<file path="src/rtl/mem_access_unit_if.sv">
// Request/response handshake and data-memory bus of the memory-stage front end.
interface mem_access_unit_if #(
  parameter int ADDR_W = 12
);
  // request side
  logic              req_valid;
  logic              req_ready;
  logic [2:0]        req_op;
  logic [31:0]       req_addr;
  logic [31:0]       req_wdata;
  logic [31:0]       req_pc;
  // data memory side
  logic [ADDR_W-1:0] dm_a;
  logic [31:0]       dm_wdata;
  logic [3:0]        dm_be;
  logic              dm_memread;
  logic              dm_memwrite;
  logic [31:0]       dm_pc;
  logic [31:0]       dm_rd;
  // response side
  logic              rsp_valid;
  logic              rsp_ready;
  logic [31:0]       rsp_rdata;
  logic [1:0]        rsp_exc;
  logic [31:0]       rsp_pc;

  // the access unit itself
  modport slave (
    input  req_valid, req_op, req_addr, req_wdata, req_pc, rsp_ready, dm_rd,
    output req_ready, dm_a, dm_wdata, dm_be, dm_memread, dm_memwrite, dm_pc,
           rsp_valid, rsp_rdata, rsp_exc, rsp_pc
  );

  // pipeline stage plus data memory surrounding the unit
  modport master (
    output req_valid, req_op, req_addr, req_wdata, req_pc, rsp_ready, dm_rd,
    input  req_ready, dm_a, dm_wdata, dm_be, dm_memread, dm_memwrite, dm_pc,
           rsp_valid, rsp_rdata, rsp_exc, rsp_pc
  );
endinterface

</file>
<file path="src/rtl/mem_access_unit.sv">
// Memory-stage front end: one load/store in flight, sequencing read, write or
// read-modify-write cycles on a word-wide data memory that zero-fills disabled bytes.
module mem_access_unit #(
  parameter int ADDR_W = 12
) (
  input  logic              clk,
  input  logic              reset,   // asynchronous, active low
  mem_access_unit_if.slave  bus
);

  typedef enum logic [1:0] {S_IDLE, S_RD, S_WR, S_RSP} state_t;

  localparam logic [2:0] OP_LW  = 3'd0;
  localparam logic [2:0] OP_LH  = 3'd1;
  localparam logic [2:0] OP_LHU = 3'd2;
  localparam logic [2:0] OP_LB  = 3'd3;
  localparam logic [2:0] OP_LBU = 3'd4;
  localparam logic [2:0] OP_SW  = 3'd5;
  localparam logic [2:0] OP_SH  = 3'd6;
  localparam logic [2:0] OP_SB  = 3'd7;

  state_t            r_state;
  state_t            w_state_next;
  logic [2:0]        r_op;
  logic [ADDR_W+1:0] r_addr;
  logic [31:0]       r_wdata;
  logic [31:0]       r_pc;
  logic [31:0]       r_data;    // load result, or old word for SH/SB
  logic [1:0]        r_exc;

  logic              w_accept;
  logic              w_req_load;
  logic              w_req_exc;
  logic              w_is_load;
  logic              w_mem_cycle;
  logic [31:0]       w_ext;
  logic [31:0]       w_merge;
  logic [15:0]       w_half;
  logic [7:0]        w_byte;

  // Request classification and exception check on the unregistered request.
  always_comb begin
    logic w_word, w_halfop, w_mis, w_oor;
    w_word     = (bus.req_op == OP_LW) || (bus.req_op == OP_SW);
    w_halfop   = (bus.req_op == OP_LH) || (bus.req_op == OP_LHU) || (bus.req_op == OP_SH);
    w_req_load = (bus.req_op <= OP_LBU);
    w_mis      = (w_word && (bus.req_addr[1:0] != 2'b00)) || (w_halfop && bus.req_addr[0]);
    w_oor      = (bus.req_addr[31:ADDR_W+2] != '0);
    w_req_exc  = w_mis || w_oor;
  end

  assign w_accept    = bus.req_valid && (r_state == S_IDLE);
  assign w_is_load   = (r_op <= OP_LBU);
  assign w_mem_cycle = (r_state == S_RD) || (r_state == S_WR);

  // State register.
  always_ff @(posedge clk or negedge reset) begin
    if (!reset) r_state <= S_IDLE;
    else        r_state <= w_state_next;
  end

  // Next state and strobes; strobes come straight from the state so reset kills them at once.
  always_comb begin
    w_state_next    = r_state;
    bus.req_ready   = 1'b0;
    bus.dm_memread  = 1'b0;
    bus.dm_memwrite = 1'b0;
    bus.dm_be       = 4'b0000;
    bus.rsp_valid   = 1'b0;
    case (r_state)
      S_IDLE: begin
        bus.req_ready = 1'b1;
        if (bus.req_valid) begin
          if (w_req_exc)               w_state_next = S_RSP;
          else if (bus.req_op == OP_SW) w_state_next = S_WR;
          else                         w_state_next = S_RD;
        end
      end
      S_RD: begin
        bus.dm_memread = 1'b1;
        w_state_next   = w_is_load ? S_RSP : S_WR;
      end
      S_WR: begin
        bus.dm_memwrite = 1'b1;
        bus.dm_be       = 4'b1111;
        w_state_next    = S_RSP;
      end
      S_RSP: begin
        bus.rsp_valid = 1'b1;
        if (bus.rsp_ready) w_state_next = S_IDLE;
      end
      default: w_state_next = S_IDLE;
    endcase
  end

  // Lane selection and load extension from the combinational read data.
  always_comb begin
    w_half = r_addr[1] ? bus.dm_rd[31:16] : bus.dm_rd[15:0];
    case (r_addr[1:0])
      2'd0:    w_byte = bus.dm_rd[7:0];
      2'd1:    w_byte = bus.dm_rd[15:8];
      2'd2:    w_byte = bus.dm_rd[23:16];
      default: w_byte = bus.dm_rd[31:24];
    endcase
    case (r_op)
      OP_LH:   w_ext = {{16{w_half[15]}}, w_half};
      OP_LHU:  w_ext = {16'h0, w_half};
      OP_LB:   w_ext = {{24{w_byte[7]}}, w_byte};
      OP_LBU:  w_ext = {24'h0, w_byte};
      default: w_ext = bus.dm_rd;
    endcase
  end

  // Store word: full word for SW, old word with one lane replaced for SH/SB.
  always_comb begin
    w_merge = r_data;
    case (r_op)
      OP_SW: w_merge = r_wdata;
      OP_SH: begin
        if (r_addr[1]) w_merge[31:16] = r_wdata[15:0];
        else           w_merge[15:0]  = r_wdata[15:0];
      end
      OP_SB: w_merge[{r_addr[1:0], 3'b000} +: 8] = r_wdata[7:0];
      default: w_merge = r_data;
    endcase
  end

  // Request capture at accept and read-data capture at the end of RD.
  always_ff @(posedge clk or negedge reset) begin
    if (!reset) begin
      r_op    <= '0;
      r_addr  <= '0;
      r_wdata <= '0;
      r_pc    <= '0;
      r_data  <= '0;
      r_exc   <= '0;
    end else if (w_accept) begin
      r_op    <= bus.req_op;
      r_addr  <= bus.req_addr[ADDR_W+1:0];
      r_wdata <= bus.req_wdata;
      r_pc    <= bus.req_pc;
      r_data  <= '0;
      r_exc   <= w_req_exc ? (w_req_load ? 2'd1 : 2'd2) : 2'd0;
    end else if (r_state == S_RD) begin
      r_data  <= w_is_load ? w_ext : bus.dm_rd;
    end
  end

  assign bus.dm_a      = w_mem_cycle ? r_addr[ADDR_W+1:2] : '0;
  assign bus.dm_pc     = w_mem_cycle ? r_pc : '0;
  assign bus.dm_wdata  = (r_state == S_WR) ? w_merge : '0;
  assign bus.rsp_rdata = ((r_state == S_RSP) && w_is_load && (r_exc == 2'd0)) ? r_data : '0;
  assign bus.rsp_exc   = (r_state == S_RSP) ? r_exc : 2'd0;
  assign bus.rsp_pc    = (r_state == S_RSP) ? r_pc : '0;

endmodule

</file>
<file path="src/flat_wrapper.sv">
// flat-port wrapper written by rule: the top's interface ports become plain ports
module mem_access_unit_flat 
#(
  parameter int ADDR_W = 12
)
  (clk, reset, bus_req_valid, bus_req_op, bus_req_addr, bus_req_wdata, bus_req_pc, bus_rsp_ready, bus_dm_rd, bus_req_ready, bus_dm_a, bus_dm_wdata, bus_dm_be, bus_dm_memread, bus_dm_memwrite, bus_dm_pc, bus_rsp_valid, bus_rsp_rdata, bus_rsp_exc, bus_rsp_pc);
  mem_access_unit_if #(.ADDR_W(ADDR_W)) bus_i ();
  input  logic clk;
  input  logic reset;
  input wire logic [$bits(bus_i.req_valid)-1:0] bus_req_valid;
  input wire logic [$bits(bus_i.req_op)-1:0] bus_req_op;
  input wire logic [$bits(bus_i.req_addr)-1:0] bus_req_addr;
  input wire logic [$bits(bus_i.req_wdata)-1:0] bus_req_wdata;
  input wire logic [$bits(bus_i.req_pc)-1:0] bus_req_pc;
  input wire logic [$bits(bus_i.rsp_ready)-1:0] bus_rsp_ready;
  input wire logic [$bits(bus_i.dm_rd)-1:0] bus_dm_rd;
  output wire logic [$bits(bus_i.req_ready)-1:0] bus_req_ready;
  output wire logic [$bits(bus_i.dm_a)-1:0] bus_dm_a;
  output wire logic [$bits(bus_i.dm_wdata)-1:0] bus_dm_wdata;
  output wire logic [$bits(bus_i.dm_be)-1:0] bus_dm_be;
  output wire logic [$bits(bus_i.dm_memread)-1:0] bus_dm_memread;
  output wire logic [$bits(bus_i.dm_memwrite)-1:0] bus_dm_memwrite;
  output wire logic [$bits(bus_i.dm_pc)-1:0] bus_dm_pc;
  output wire logic [$bits(bus_i.rsp_valid)-1:0] bus_rsp_valid;
  output wire logic [$bits(bus_i.rsp_rdata)-1:0] bus_rsp_rdata;
  output wire logic [$bits(bus_i.rsp_exc)-1:0] bus_rsp_exc;
  output wire logic [$bits(bus_i.rsp_pc)-1:0] bus_rsp_pc;
  assign bus_i.req_valid = bus_req_valid;
  assign bus_i.req_op = bus_req_op;
  assign bus_i.req_addr = bus_req_addr;
  assign bus_i.req_wdata = bus_req_wdata;
  assign bus_i.req_pc = bus_req_pc;
  assign bus_i.rsp_ready = bus_rsp_ready;
  assign bus_i.dm_rd = bus_dm_rd;
  assign bus_req_ready = bus_i.req_ready;
  assign bus_dm_a = bus_i.dm_a;
  assign bus_dm_wdata = bus_i.dm_wdata;
  assign bus_dm_be = bus_i.dm_be;
  assign bus_dm_memread = bus_i.dm_memread;
  assign bus_dm_memwrite = bus_i.dm_memwrite;
  assign bus_dm_pc = bus_i.dm_pc;
  assign bus_rsp_valid = bus_i.rsp_valid;
  assign bus_rsp_rdata = bus_i.rsp_rdata;
  assign bus_rsp_exc = bus_i.rsp_exc;
  assign bus_rsp_pc = bus_i.rsp_pc;
  mem_access_unit #(.ADDR_W(ADDR_W)) u_core (.clk(clk), .reset(reset), .bus(bus_i));
endmodule
</file>
<file path="config.mk">
export PLATFORM = asap7
export DESIGN_NAME = mem_access_unit_flat
export DESIGN_NICKNAME = d
export VERILOG_FILES = /design/src/rtl/mem_access_unit_if.sv /design/src/rtl/mem_access_unit.sv /design/src/flat_wrapper.sv
export SDC_FILE = /design/constraint.sdc
export NUM_CORES = 1
export LEC_CHECK = 0
export ABC_AREA = 1
export BUFFER_PORTS_ARGS = -buffer_cell BUFx2_ASAP7_75t_R
export CAP_MARGIN = 20
export CORE_MARGIN = 1.2
export CORE_UTILIZATION = 45
export CORNER = BC
export CTS_CLUSTER_SIZE = 16
export DETAILED_ROUTE_END_ITERATION = 6
export HOLD_SLACK_MARGIN = 8.0
export PLACE_DENSITY_LB_ADDON = 0.2
export SETUP_SLACK_MARGIN = 40.0
export SYNTH_ARGS = -nofsm -noshare
export SYNTH_HDL_FRONTEND = slang
export SYNTH_SLANG_ARGS = --single-unit
</file>
<file path="constraint.sdc">
# times in ps, capacitances in fF
create_clock -name clk -period 305 [get_ports clk]
set_input_delay 15.25 -clock clk [delete_from_list [all_inputs] [get_ports clk]]
set_output_delay 15.25 -clock clk [all_outputs]
set_load 5 [all_outputs]
</file>
==> results by group, run 1 <==
Global routing
  – First-pass GRT wire length: slightly below 6000 um
  – Total gr overflow: 0
  – GRT Overall Usage: 0.125
  – Vias in the first global route: between 10k and 15k
  – Largest net degree at the start of global routing: between 60 and 70

STA
  – Worst Slack Setup Final: 31.6 ps
  – Final Max Slew Viols: 0
  – Slew @ Worst Pin: between 200 and 250 ps
  – Final Skew: between 4 and 5 ps
  – Final hold vios: 0
  – Period Utilization, post-route: 0.896
  – Max_slew headroom: 0.254
  – RSZ-0062 raised after global routing: true
  – # setup viols final: 0
  – Tmin final: approximately 270 ps
  – Setup_tns: 0 ps
  – Fmax: between 3 and 4 GHz

Cells and area
  – Share of cells above drive strength 1: 0.499
  – Area growth syn-to-layout: 52.4%
  – Nets: between 1.5k and 2k
  – Commonest non-fill, non-tap cell in the layout: BUFx2
  – Commonest non-fill, non-tap cells in the layout: BUFx2, NOR2x1, AO21x1
  – Antenna diodes: 0

Drt
  – Drt total wl: about 4000 um
  – ANT nets after route: 0
  – M3 WL post-DR: 2030 um
  – Routed WL per cell: slightly above 2 um
  – Average vias per placed instance: between 6 and 7
  – DRC Markers: 0
  – DRT Pass-1 Iters: 6
  – DR iter-0 viols: 183
  – Via Count: about 13k
  – WL M4: approximately 530 um
  – M2 wire length: ~1400 um

Yosys
  – Mapped Area: around 130 um^2
  – Top_reg_cell synth: DFFASRHQNx1
  – Post-synth cell types: 30
  – Ys Warns: 1
  – Syn Area/Cell: about 0.13 um^2
  – Synth Instances: approximately 1.0k
  – Seq/Total Area, Yosys: 0.345
  – FF+latch count, synth: ~120
  – Asr flop ratio synth: 1.00

Power and ir drop
  – Worst ir drop on vdd: between 10 and 15 mV
  – PD cells: roughly 31000 nW/um^2
  – Sw Ratio: 0.495
  – Static Leak: between 0.1 and 0.15 uW
  – Sequential power share: 0.208
  – Logic pwr share: 0.680
  – Clock share of power: 0.112
  – P_int: between 3000 and 4000 uW
  – NetSw: between 3000 and 4000 uW

Floorplanning
  – Die ar.: 372 um^2
  – Top Ports: 285
  – Initial Util: 0.456
  – Rows: 62
  – Die Span X: between 15 and 20 um
  – CORE AREA: roughly 280 um^2
  – Die Ht: about 19 um

Setup path
  – Reg2reg setup slack: roughly 51 ps
  – Setup Crit Path Kind: register to primary output
  – Max FO, Critical Path: 20
  – Critical path endpoint category: primary output
  – Required time of the critical path: 290 ps
  – Largest stage delay on the critical path: roughly 50 ps
  – Delay-heaviest family, CP: simple AND/OR/NAND/NOR gates
  – Worst EP arrival: around 260 ps
  – CP cell instances: BUFx3, AND2x4, NOR2x2, INVx3, AND4x2, BUFx6f, AND2x2, BUFx2
  – WP buf/inv: 4
  – Critical-path top delay cell: DFFASRHQNx1
  – Startpoint Class: register

Placed design
  – Routability cong.: between 0.5 and 0.6
  – Port bufs: ~280
  – Place WS: between 40 and 50 ps
  – Dpl hpwl: between 2000 and 3000 um

Clocking
  – Clk Latency, worst-skew pair: between 60 and 70 ps
  – Clock buffer depth: 2
  – Clock slew at reported path FFs: roughly 12 ps
  – H-tree lvl count: 4
  – CTS Buf Count: 17
  – Root Buffer: BUFx4
  – CTS tree: done
  – Clk sink count: about 120

Worst hold path
  – Worst min path class: input port to async pin

Status
  – Status: complete, no violations

Run
  – Max cap viols: 0
[per-stage QoR]
step / hold WS, ps / instances / utilization / cell area, um^2 / total power, uW
finish: 7.32 / 1964 / 0.694 / 196 / 6070
global route: 8.19 / 1964 / 0.694 / 196 / 6250
CTS: -6.73 / 1857 / 0.665 / 188 / 5940
detailed placement: 30.1 / 1492 / 0.547 / 154 / 4690
global placement: 30.0 / 1492 / 0.547 / 154 / 4670
floorplan: -1.65 / 1134 / - / 134 / 4080
[path summary, 6_finish.rpt]
kind	cells after the start	start	to
max in group asynchronous	5	reset	u_core.r_addr[6]
hold reg to reg	2	u_core.r_exc[1]	u_core.r_exc[1]
hold / removal	5	reset	u_core.r_addr[1]
setup reg to reg	10	u_core.r_op[1]	u_core.r_data[4]
min in group clk	6	bus_dm_rd[17]	u_core.r_data[17]
setup / recovery	8	u_core.r_op[0]	bus_rsp_rdata[13]
[registers in the layout, summed over array words and instances, names as in the netlist]
signal / cells
u_core.r_pc: 32
u_core.r_data: 32
u_core.r_op: 3
u_core.r_addr: 14
u_core.r_state: 2
u_core.r_wdata: 32
u_core.r_exc: 2
[tightest hold or removal path, stage by stage]
cell,delay (ps)
BUFx2,10
BUFx2,11
BUFx2,12
BUFx3,15
BUFx6f,25
[power groups by stage]
stage               Sequential (uW)  Combinational [uW]  Clock [uW]
global route                   1270                4270         706
floorplan                      1200                2890           0
CTS                            1250                4010         684
global placement               1270                3400           0
finish                         1260                4130         683
detailed placement             1280                3410           0
[cells in the mapped netlist, types with 3 or more instances]
library cell / instances / share of area
DFFASRHQNx1: 117 / 0.35
BUFx12f: 3 / 0.0061
AOI22x1: 8 / 0.0091
NAND2x1: 83 / 0.057
INVx1: 105 / 0.036
NOR3x2: 10 / 0.023
AND2x2: 53 / 0.036
NOR3x1: 33 / 0.041
AOI211x1: 3 / 0.0041
OR3x1: 9 / 0.0061
BUFx3: 7 / 0.0048
BUFx2: 68 / 0.039
AOI21x1: 44 / 0.040
AND3x1: 25 / 0.017
AOI221x1: 8 / 0.013
AO21x1: 131 / 0.089
OAI21x1: 64 / 0.058
NOR2x1: 202 / 0.14
OA21x2: 30 / 0.024
[layout make-up]
cell class	instances	area [um^2]
Clock buffer	19	3.78
Timing Repair Buffer	751	57.4
Sequential cell	117	44.4
Tap cell	124	3.62
Inverter	106	5.00
Timing Repair inverter	2	0.160
Fill cell	1395	86.2
Tie cell	117	5.12
Clock inverter	13	2.17
Multi-Input combinational cell	715	74.3
[timing repair]
| item | 4_1_cts | 5_1_grt |
|---|---|---|
| setup buffers | 18 | 7 |
| pin swaps | 25 | 32 |
| gates resized for setup | 100 | 8 |
| hold endpoints to repair | 180 | 95 |
| gates cloned | 5 | 0 |
| hold buffers | 310 | 100 |
| endpoints found under the setup margin | 128 | 115 |
[layer usage]
metal | vias up | global-route usage | part of all wire
M1 | 4775 | - | -
M2 | 6826 | 0.276 | 0.33
M3 | 971 | 0.256 | 0.50
M4 | 180 | 0.0442 | 0.13
M5 | 0 | 0.0331 | 0.040
M6 | 0 | 0 | 0
M7 | - | 0 | 0
[kinds of logic after synthesis]
logic type	count (synthesis)	synth area share
AOI/OAI and AO/OA	291	0.240
buffers and inverters	186	0.0894
DFF	117	0.345
other	1	0.000340
and+or+nand+nor	423	0.325
(Power assumes the default switching activity.)
==> inputs of run 2 (changes only) <==
--- a/config.mk
+++ b/config.mk
@@ -14,6 +14,7 @@
 export CTS_CLUSTER_SIZE = 16
 export DETAILED_ROUTE_END_ITERATION = 6
 export HOLD_SLACK_MARGIN = 8.0
+export MAX_ROUTING_LAYER = M5
 export PLACE_DENSITY_LB_ADDON = 0.2
 export SETUP_SLACK_MARGIN = 40.0
 export SYNTH_ARGS = -nofsm -noshare
==> constraint.sdc (replaced) <==
# times in ps, capacitances in fF
create_clock -name clk -period 280 [get_ports clk]
set_input_delay 14 -clock clk [delete_from_list [all_inputs] [get_ports clk]]
set_output_delay 14 -clock clk [all_outputs]
set_load 5 [all_outputs]
==> run 2 against run 1 <==
Compared with the run above:
- final cell count is 2.3% higher
- global-route usage up 4.5 points
- critical path depth grew 2
- first-iteration DRC count grew 26%
- sequential share of layout area down 1.6 points
- worst hold slack improved by 0.27 ps
- cell area grew 7.4%
- critical path type unchanged
- critical endpoint is now bus_dm_wdata[24]
==> results by group, run 2 (synthesis gave the netlist of run 1 again) <==
STA
  – Hold_ws: 7.59 ps (+0.268 ps)
  – RSZ-0062 raised after global routing: true
  – # setup viols final: 0 (unchanged)
  – Fmax: roughly 3.7 GHz
  – Slew @ Worst Pin: 186 ps (-52.6 ps)
  – Tmin final: 274 ps
  – Final hold vios: 0 (unchanged)
  – Final Skew: 3.20 ps (-1.23 ps)
  – Max_slew headroom: 0.418 (+0.164)
  – Worst Slack Setup Final: 6.08 ps (-25.6 ps)
  – Final Max Slew Viols: 0 (unchanged)
  – Period Utilization, post-route: 0.978
  – Setup_tns: 0 ps (unchanged)

Floorplanning
  – Die Span X: 19.3 um (unchanged)
  – CORE AREA: 282 um^2 (unchanged)
  – Die Ht: 19.3 um (unchanged)
  – Initial Util: 0.456 (unchanged)
  – Rows: 62 (unchanged)
  – Die ar.: 372 um^2 (unchanged)
  – Top Ports: 285 (unchanged)

Clocking
  – Clk Latency, worst-skew pair: 62 ps (-2 ps)
  – H-tree lvl count: 4 (unchanged)
  – CTS tree: done
  – Clk sink count: 117 (unchanged)
  – Root Buffer: BUFx4
  – Clock slew at reported path FFs: 13 ps (about the same)
  – Clock buffer depth: 2 (unchanged)
  – CTS Buf Count: 17 (unchanged)

Setup path
  – Worst EP arrival: 260 ps (+2 ps)
  – Most Frequent Cell on Critical Path: BUFx6f
  – Largest stage delay on the critical path: 45 ps (-4 ps)
  – Max FO, Critical Path: 7 (-65%)
  – Startpoint Class: register
  – Required time of the critical path: 266 ps (-24 ps)
  – Delay-heaviest family, CP: buffers and inverters
  – Critical-path top delay cell: DFFASRHQNx1
  – Critical path endpoint category: primary output
  – FF-to-FF path depth: 8 (-2)
  – Crit path depth: 10 (+2)
  – WP buf/inv: 5 (+1)
  – Setup Crit Path Kind: register to primary output
  – CP cell instances: BUFx3, BUFx6f, NOR2x2, NAND2x2, BUFx6f, BUFx6f, AOI21x1, AOI221x1, AOI21x1, BUFx3

Power and ir drop
  – Worst ir drop on vdd: 12.8 mV (+8.1%)
  – Static Leak: 0.126 uW (+17%)
  – PD cells: 35100 nW/um^2 (+13%)
  – Total power: 7370 uW (+21%)

Drt
  – Average vias per placed instance: 6.59 (+1.5%)
  – Drt total wl: 4580 um (+12%)
  – ANT nets after route: 0 (unchanged)
  – M2 wire length: 1480 um (+8.8%)
  – WL M4: 593 um (+13%)
  – Routed WL per cell: 2.28 um (+9.9%)
  – DR iter-0 viols: 231 (+26%)
  – M3 WL post-DR: 2340 um (+15%)
  – DRT Pass-1 Iters: 4 (-2)
  – DRC Markers: 0 (unchanged)
  – Via Count: 13.2k (+3.9%)

Placed design
  – Place WS: 17.7 ps (-23.7 ps)
  – Dpl hpwl: 2820 um (+1.8%)
  – Port bufs: 284 (unchanged)
  – Routability cong.: 0.630 (+13%)

Global routing
  – Vias in the first global route: 11.7k (+3.3%)
  – Total gr overflow: 0 (unchanged)
  – Largest net degree at the start of global routing: 50 (-22%)
  – First-pass GRT wire length: 6110 um (+4.2%)
  – GRT Overall Usage: 0.170 (+0.0452)

Cells and area
  – Commonest non-fill, non-tap cell in the layout: BUFx2
  – Area growth syn-to-layout: 63.7%
  – Nets: 2008 (+2.3%)
  – Share of cells above drive strength 1: 0.536 (+0.0361)
  – Post-layout util: 0.746 (+0.0512)
  – Antenna diodes: 0 (unchanged)
  – Footprint of the multi-input gates: 78.8 um^2 (+6.1%)
  – Commonest non-fill, non-tap cells in the layout: BUFx2, NOR2x1, AO21x1
  – Register area: 44.4 um^2 (unchanged)
  – Top Registers: u_core.r_data x32, u_core.r_pc x32, u_core.r_wdata x32
  – Filler instances: 1254 (-10%)

Worst hold path
  – Worst min path class: input port to register
  – Hold Path Depth: 6

Status
  – Status: complete, no violations

Run
  – Max cap viols: 0 (unchanged)
-- run 2: cell count changes in the layout (fill, tap and decap cells not counted), moves of 3 or more --
cell	change
BUFx6f	+65
BUFx3	+28
NAND2x2	+7
INVx2	+6
BUFx4f	+3
AND2x2	-33
BUFx12f	+10
INVx1	-5
NOR2x1	-33
AND2x4	+32
NAND2x1	-6
BUFx2	-62
NOR2x2	+33
INVx4	-3
-- run 2: layout make-up --
cell class                 count  share of cell area
timing repair buffer         797               0.325
clock inverter                12             0.00645
sequential                   117               0.211
multi-input combinational    717               0.375
tap                          124              0.0172
clock buffer                  20              0.0175
inverter                     106              0.0239
tie                          117              0.0243
-- run 2: worst paths after layout --
path	start	end	slack, ps
min reg2reg	u_core.r_exc[1]	u_core.r_exc[1]	55
max in group asynchronous	reset	u_core.r_addr[10]	193
min in group asynchronous	reset	u_core.r_data[12]	16
min	bus_dm_rd[22]	u_core.r_data[22]	8
max reg2reg	u_core.r_addr[1]	u_core.r_data[16]	44
max	u_core.r_op[0]	bus_dm_wdata[24]	6
-- run 2: worst reg2reg max path: stages (launching register included) --
cell,delay [ps]
DFFASRHQNx1,45
BUFx3,19
BUFx4f,26
AND2x2,43
OAI21x1,10
AOI21x1,17
BUFx12,26
NOR3x1,24
OAI21x1,11
-- run 2: power breakdown --
part | total, uW | internal [uW] | switching (uW)
Combinational | 5260 | 2380 | 2880
Clock | 712 | 392 | 320
Sequential | 1410 | 1040 | 364
-- run 2: timing repair --
item / 4_1_cts / 5_1_grt
pin swaps: 23 / 16
setup endpoints to repair: 164 / 199
hold endpoints to repair: 166 / 91
setup buffers: 34 / 17
gates resized for setup: 224 / 205
cloned: 8 / 7
hold buffers: 316 / 98
-- run 2: through the flow --
step	std cells	instance area, um^2
2_1_floorplan	1134	134
3_3_place_gp	1498	155
3_5_place_dp	1498	155
4_1_cts	1888	194
5_1_grt	2010	210
6_report	2010	210
-- run 2: routing by layer --
| layer | part of all wire | global-route usage | vias to the layer above |
|---|---|---|---|
| M1 | - | - | 4866 |
| M5 | 0.038 | 0.0302 | 0 |
| M2 | 0.32 | 0.295 | 7052 |
| M6 | 0 | - | 0 |
| M7 | 0 | - | - |
| M3 | 0.51 | 0.269 | 1156 |
| M4 | 0.13 | 0.0408 | 169 |
==> inputs of run 3 (changes only) <==
--- a/config.mk
+++ b/config.mk
@@ -8,6 +8,7 @@
 export ABC_AREA = 1
 export BUFFER_PORTS_ARGS = -buffer_cell BUFx2_ASAP7_75t_R
 export CAP_MARGIN = 20
+export CORE_ASPECT_RATIO = 1.4
 export CORE_MARGIN = 1.2
 export CORE_UTILIZATION = 45
 export CORNER = BC
==> run 3 against run 2 <==
Compared with the run above:
- final cell count increased by 3.0%
- worst hold slack improved by 2.6 ps
- maximum frequency decreased by 0.41%
- global-route usage down 0.59 points
- clock power rose by 4.5%
- clock skew up 1.1 ps
- core utilization grew 0.97 points
- routed wire length barely moved
- non-clock buffer count increased by 42
- largest cell class unchanged
==> results by group, run 3 (synthesis gave the netlist of run 1 again) <==
Worst hold path
  – Worst min path class: input port to register

Setup path
  – Required time of the critical path: 266 ps (about the same)
  – Max FO, Critical Path: 10 (+3)
  – Setup Crit Path Kind: register to primary output
  – Largest stage delay on the critical path: 45 ps (about the same)
  – CP cell instances: BUFx3, INVx2, OR3x2, NOR2x1, NOR2x1, INVx2, BUFx6f, NAND2x1, AOI21x1, BUFx3
  – Critical path endpoint category: primary output
  – Worst EP arrival: 261 ps (about the same)
  – Startpoint Class: register
  – Critical-path top delay cell: DFFASRHQNx1

Cells and area
  – Share of cells above drive strength 1: 0.538 (+0.00214)
  – Area growth syn-to-layout: 64.5%
  – Commonest non-fill, non-tap cells in the layout: BUFx2, NOR2x1, BUFx3
  – Post-layout util: 0.755 (+0.00969)
  – Commonest non-fill, non-tap cell in the layout: BUFx2
  – Nets: 2047 (+1.9%)
  – Antenna diodes: 0 (unchanged)
  – Non-Filler Instances: 2071 (+3.0%)
  – Top Registers: u_core.r_data x32, u_core.r_pc x32, u_core.r_wdata x32

Placed design
  – Routability cong.: 0.621 (-1.4%)
  – Placed instance count: 1523 (+1.7%)
  – Port bufs: 284 (unchanged)
  – Dpl hpwl: 2820 um (+0.15%)
  – Place WS: 6.48 ps (-11.2 ps)

Drt
  – Average vias per placed instance: 6.44 (-2.3%)
  – ANT nets after route: 0 (unchanged)
  – DRC Markers: 0 (unchanged)
  – Via Count: 13.3k (+0.67%)
  – Routed WL per cell: 2.21 um (-2.9%)
  – DR iter-0 viols: 226 (-2.2%)
  – Drt total wl: 4580 um (about the same)
  – DRT Pass-1 Iters: 4 (unchanged)

Floorplanning
  – Top Ports: 285 (unchanged)
  – Die Ht: 22.4 um (+16%)
  – CORE AREA: 280 um^2 (-0.75%)
  – Rows: 73 (+18%)
  – Die Span X: 16.7 um (-14%)
  – Die ar.: 374 um^2 (+0.31%)
  – Initial Util: 0.459 (+0.00344)

STA
  – Setup_tns: 0 ps (unchanged)
  – Max_slew headroom: 0.395 (-0.0236)
  – Period Utilization, post-route: 0.982 (+0.00401)
  – Final Skew: 4.30 ps (+1.10 ps)
  – Final hold vios: 0 (unchanged)
  – Hold_ws: 10.2 ps (+2.57 ps)
  – Fmax: 3.64 GHz (-0.41%)
  – # setup viols final: 0 (unchanged)
  – Final Max Slew Viols: 0 (unchanged)
  – Worst Slack Setup Final: 4.95 ps (-1.12 ps)
  – Slew @ Worst Pin: 194 ps (+7.54 ps)
  – Tmin final: 275 ps (+1.12 ps)
  – RSZ-0062 raised after global routing: true

Global routing
  – Gr busiest metal: M3
  – Vias in the first global route: 11.7k (-0.14%)
  – M4 GRT Util: 0.0422 (+0.00139)
  – M3 Use GR: 0.273 (+0.00322)
  – Total gr overflow: 0 (unchanged)
  – Largest net degree at the start of global routing: 52 (+4.0%)
  – GRT Overall Usage: 0.164 (-0.00588)
  – Routing usage on M2: 0.254 (-0.0412)
  – First-pass GRT wire length: 6000 um (-1.8%)

Clocking
  – Clock buffer depth: 2 (unchanged)
  – H-tree lvl count: 4 (unchanged)
  – Clk sink count: 117 (unchanged)
  – Clock slew at reported path FFs: 12 ps (about the same)
  – Clk Latency, worst-skew pair: 63 ps (+2 ps)
  – CTS tree: done
  – CTS Buf Count: 17 (unchanged)
  – Root Buffer: BUFx4

Power and ir drop
  – NetSw: 3500 uW (-1.8%)
  – PD cells: 34900 nW/um^2 (-0.52%)
  – Sw Ratio: 0.475 (-0.00870)
  – P_int: 3870 uW (+1.7%)
  – Clock share of power: 0.101 (+0.004)
  – Worst ir drop on vdd: 9.29 mV (-27%)
  – Static Leak: 0.124 uW (-1.0%)
  – Sequential power share: 0.192 (about the same)
  – Logic pwr share: 0.707 (-0.006)

Run
  – Max cap viols: 0 (unchanged)

Status
  – Status: complete, no violations
run 3: cell types whose count changed in the layout (fill, tap and decap cells not counted), moves of 6 or more:
cell | before | now
BUFx2 | 599 | 607
AND2x2 | 19 | 43
BUFx6f | 85 | 75
NAND2x2 | 21 | 6
BUFx4f | 7 | 1
BUFx3 | 93 | 143
NAND2x1 | 65 | 79
AND2x4 | 34 | 10
run 3: worst paths after layout:
kind / start / end / slack (ps) / cells after the start
min in group asynchronous: reset / u_core.r_pc[6] / 17 / 6
hold / removal: bus_req_wdata[13] / u_core.r_wdata[13] / 10 / 6
setup reg to reg: u_core.r_op[1] / u_core.r_data[21] / 39 / 9
setup / recovery: u_core.r_op[0] / bus_dm_wdata[20] / 5 / 10
hold reg to reg: u_core.r_exc[0] / u_core.r_exc[0] / 53 / 2
max in group asynchronous: reset / u_core.r_pc[9] / 209 / 5
run 3: metal layers:
| metal | part of all wire | wire, um |
|---|---|---|
| M3 | 0.53 | 2440 |
| M2 | 0.32 | 1450 |
| M5 | 0.043 | 199 |
| M4 | 0.11 | 491 |
| M7 | 0 | 0 |
| M6 | 0 | 0 |
run 3: repair_timing:
action / in CTS / in global routing
pin swaps: 8 / 8
hold endpoints to repair: 168 / 98
setup endpoints to repair: 177 / 169
hold buffers: 318 / 119
cloned: 5 / 8
resized for setup: 114 / 235
setup buffers: 26 / 40
run 3: metrics by stage:
stage               total power, uW  instance area (um^2)
floorplan                      4450                   134
global placement               5110                   156
detailed placement             5130                   156
CTS                            6550                   190
global route                   7560                   211
finish                         7370                   211
run 3: layout make-up:
class | instances | area (um^2)
multi-input combinational | 714 | 76.2
timing repair buffer | 839 | 71.2
fill | 1348 | 68.5
sequential | 117 | 44.4
tie | 117 | 5.12
inverter | 106 | 5.04
tap | 146 | 4.26
clock buffer | 20 | 4.01
clock inverter | 12 | 1.33
run 3: critical path, delay by kind of cell, from the launching register on:
kind | cells | cell delay, ps
buf+inv | 5 | 73
compound gates | 1 | 11
flops | 1 | 45
simple gates | 4 | 65
run 3: power groups by stage:
stage | Combinational, uW | Clock [uW] | Sequential [uW]
after floorplan | 3140 | 0 | 1300
after global routing | 5360 | 768 | 1430
after global placement | 3720 | 0 | 1390
after CTS | 4440 | 746 | 1360
after detailed placement | 3740 | 0 | 1390
final | 5220 | 744 | 1410
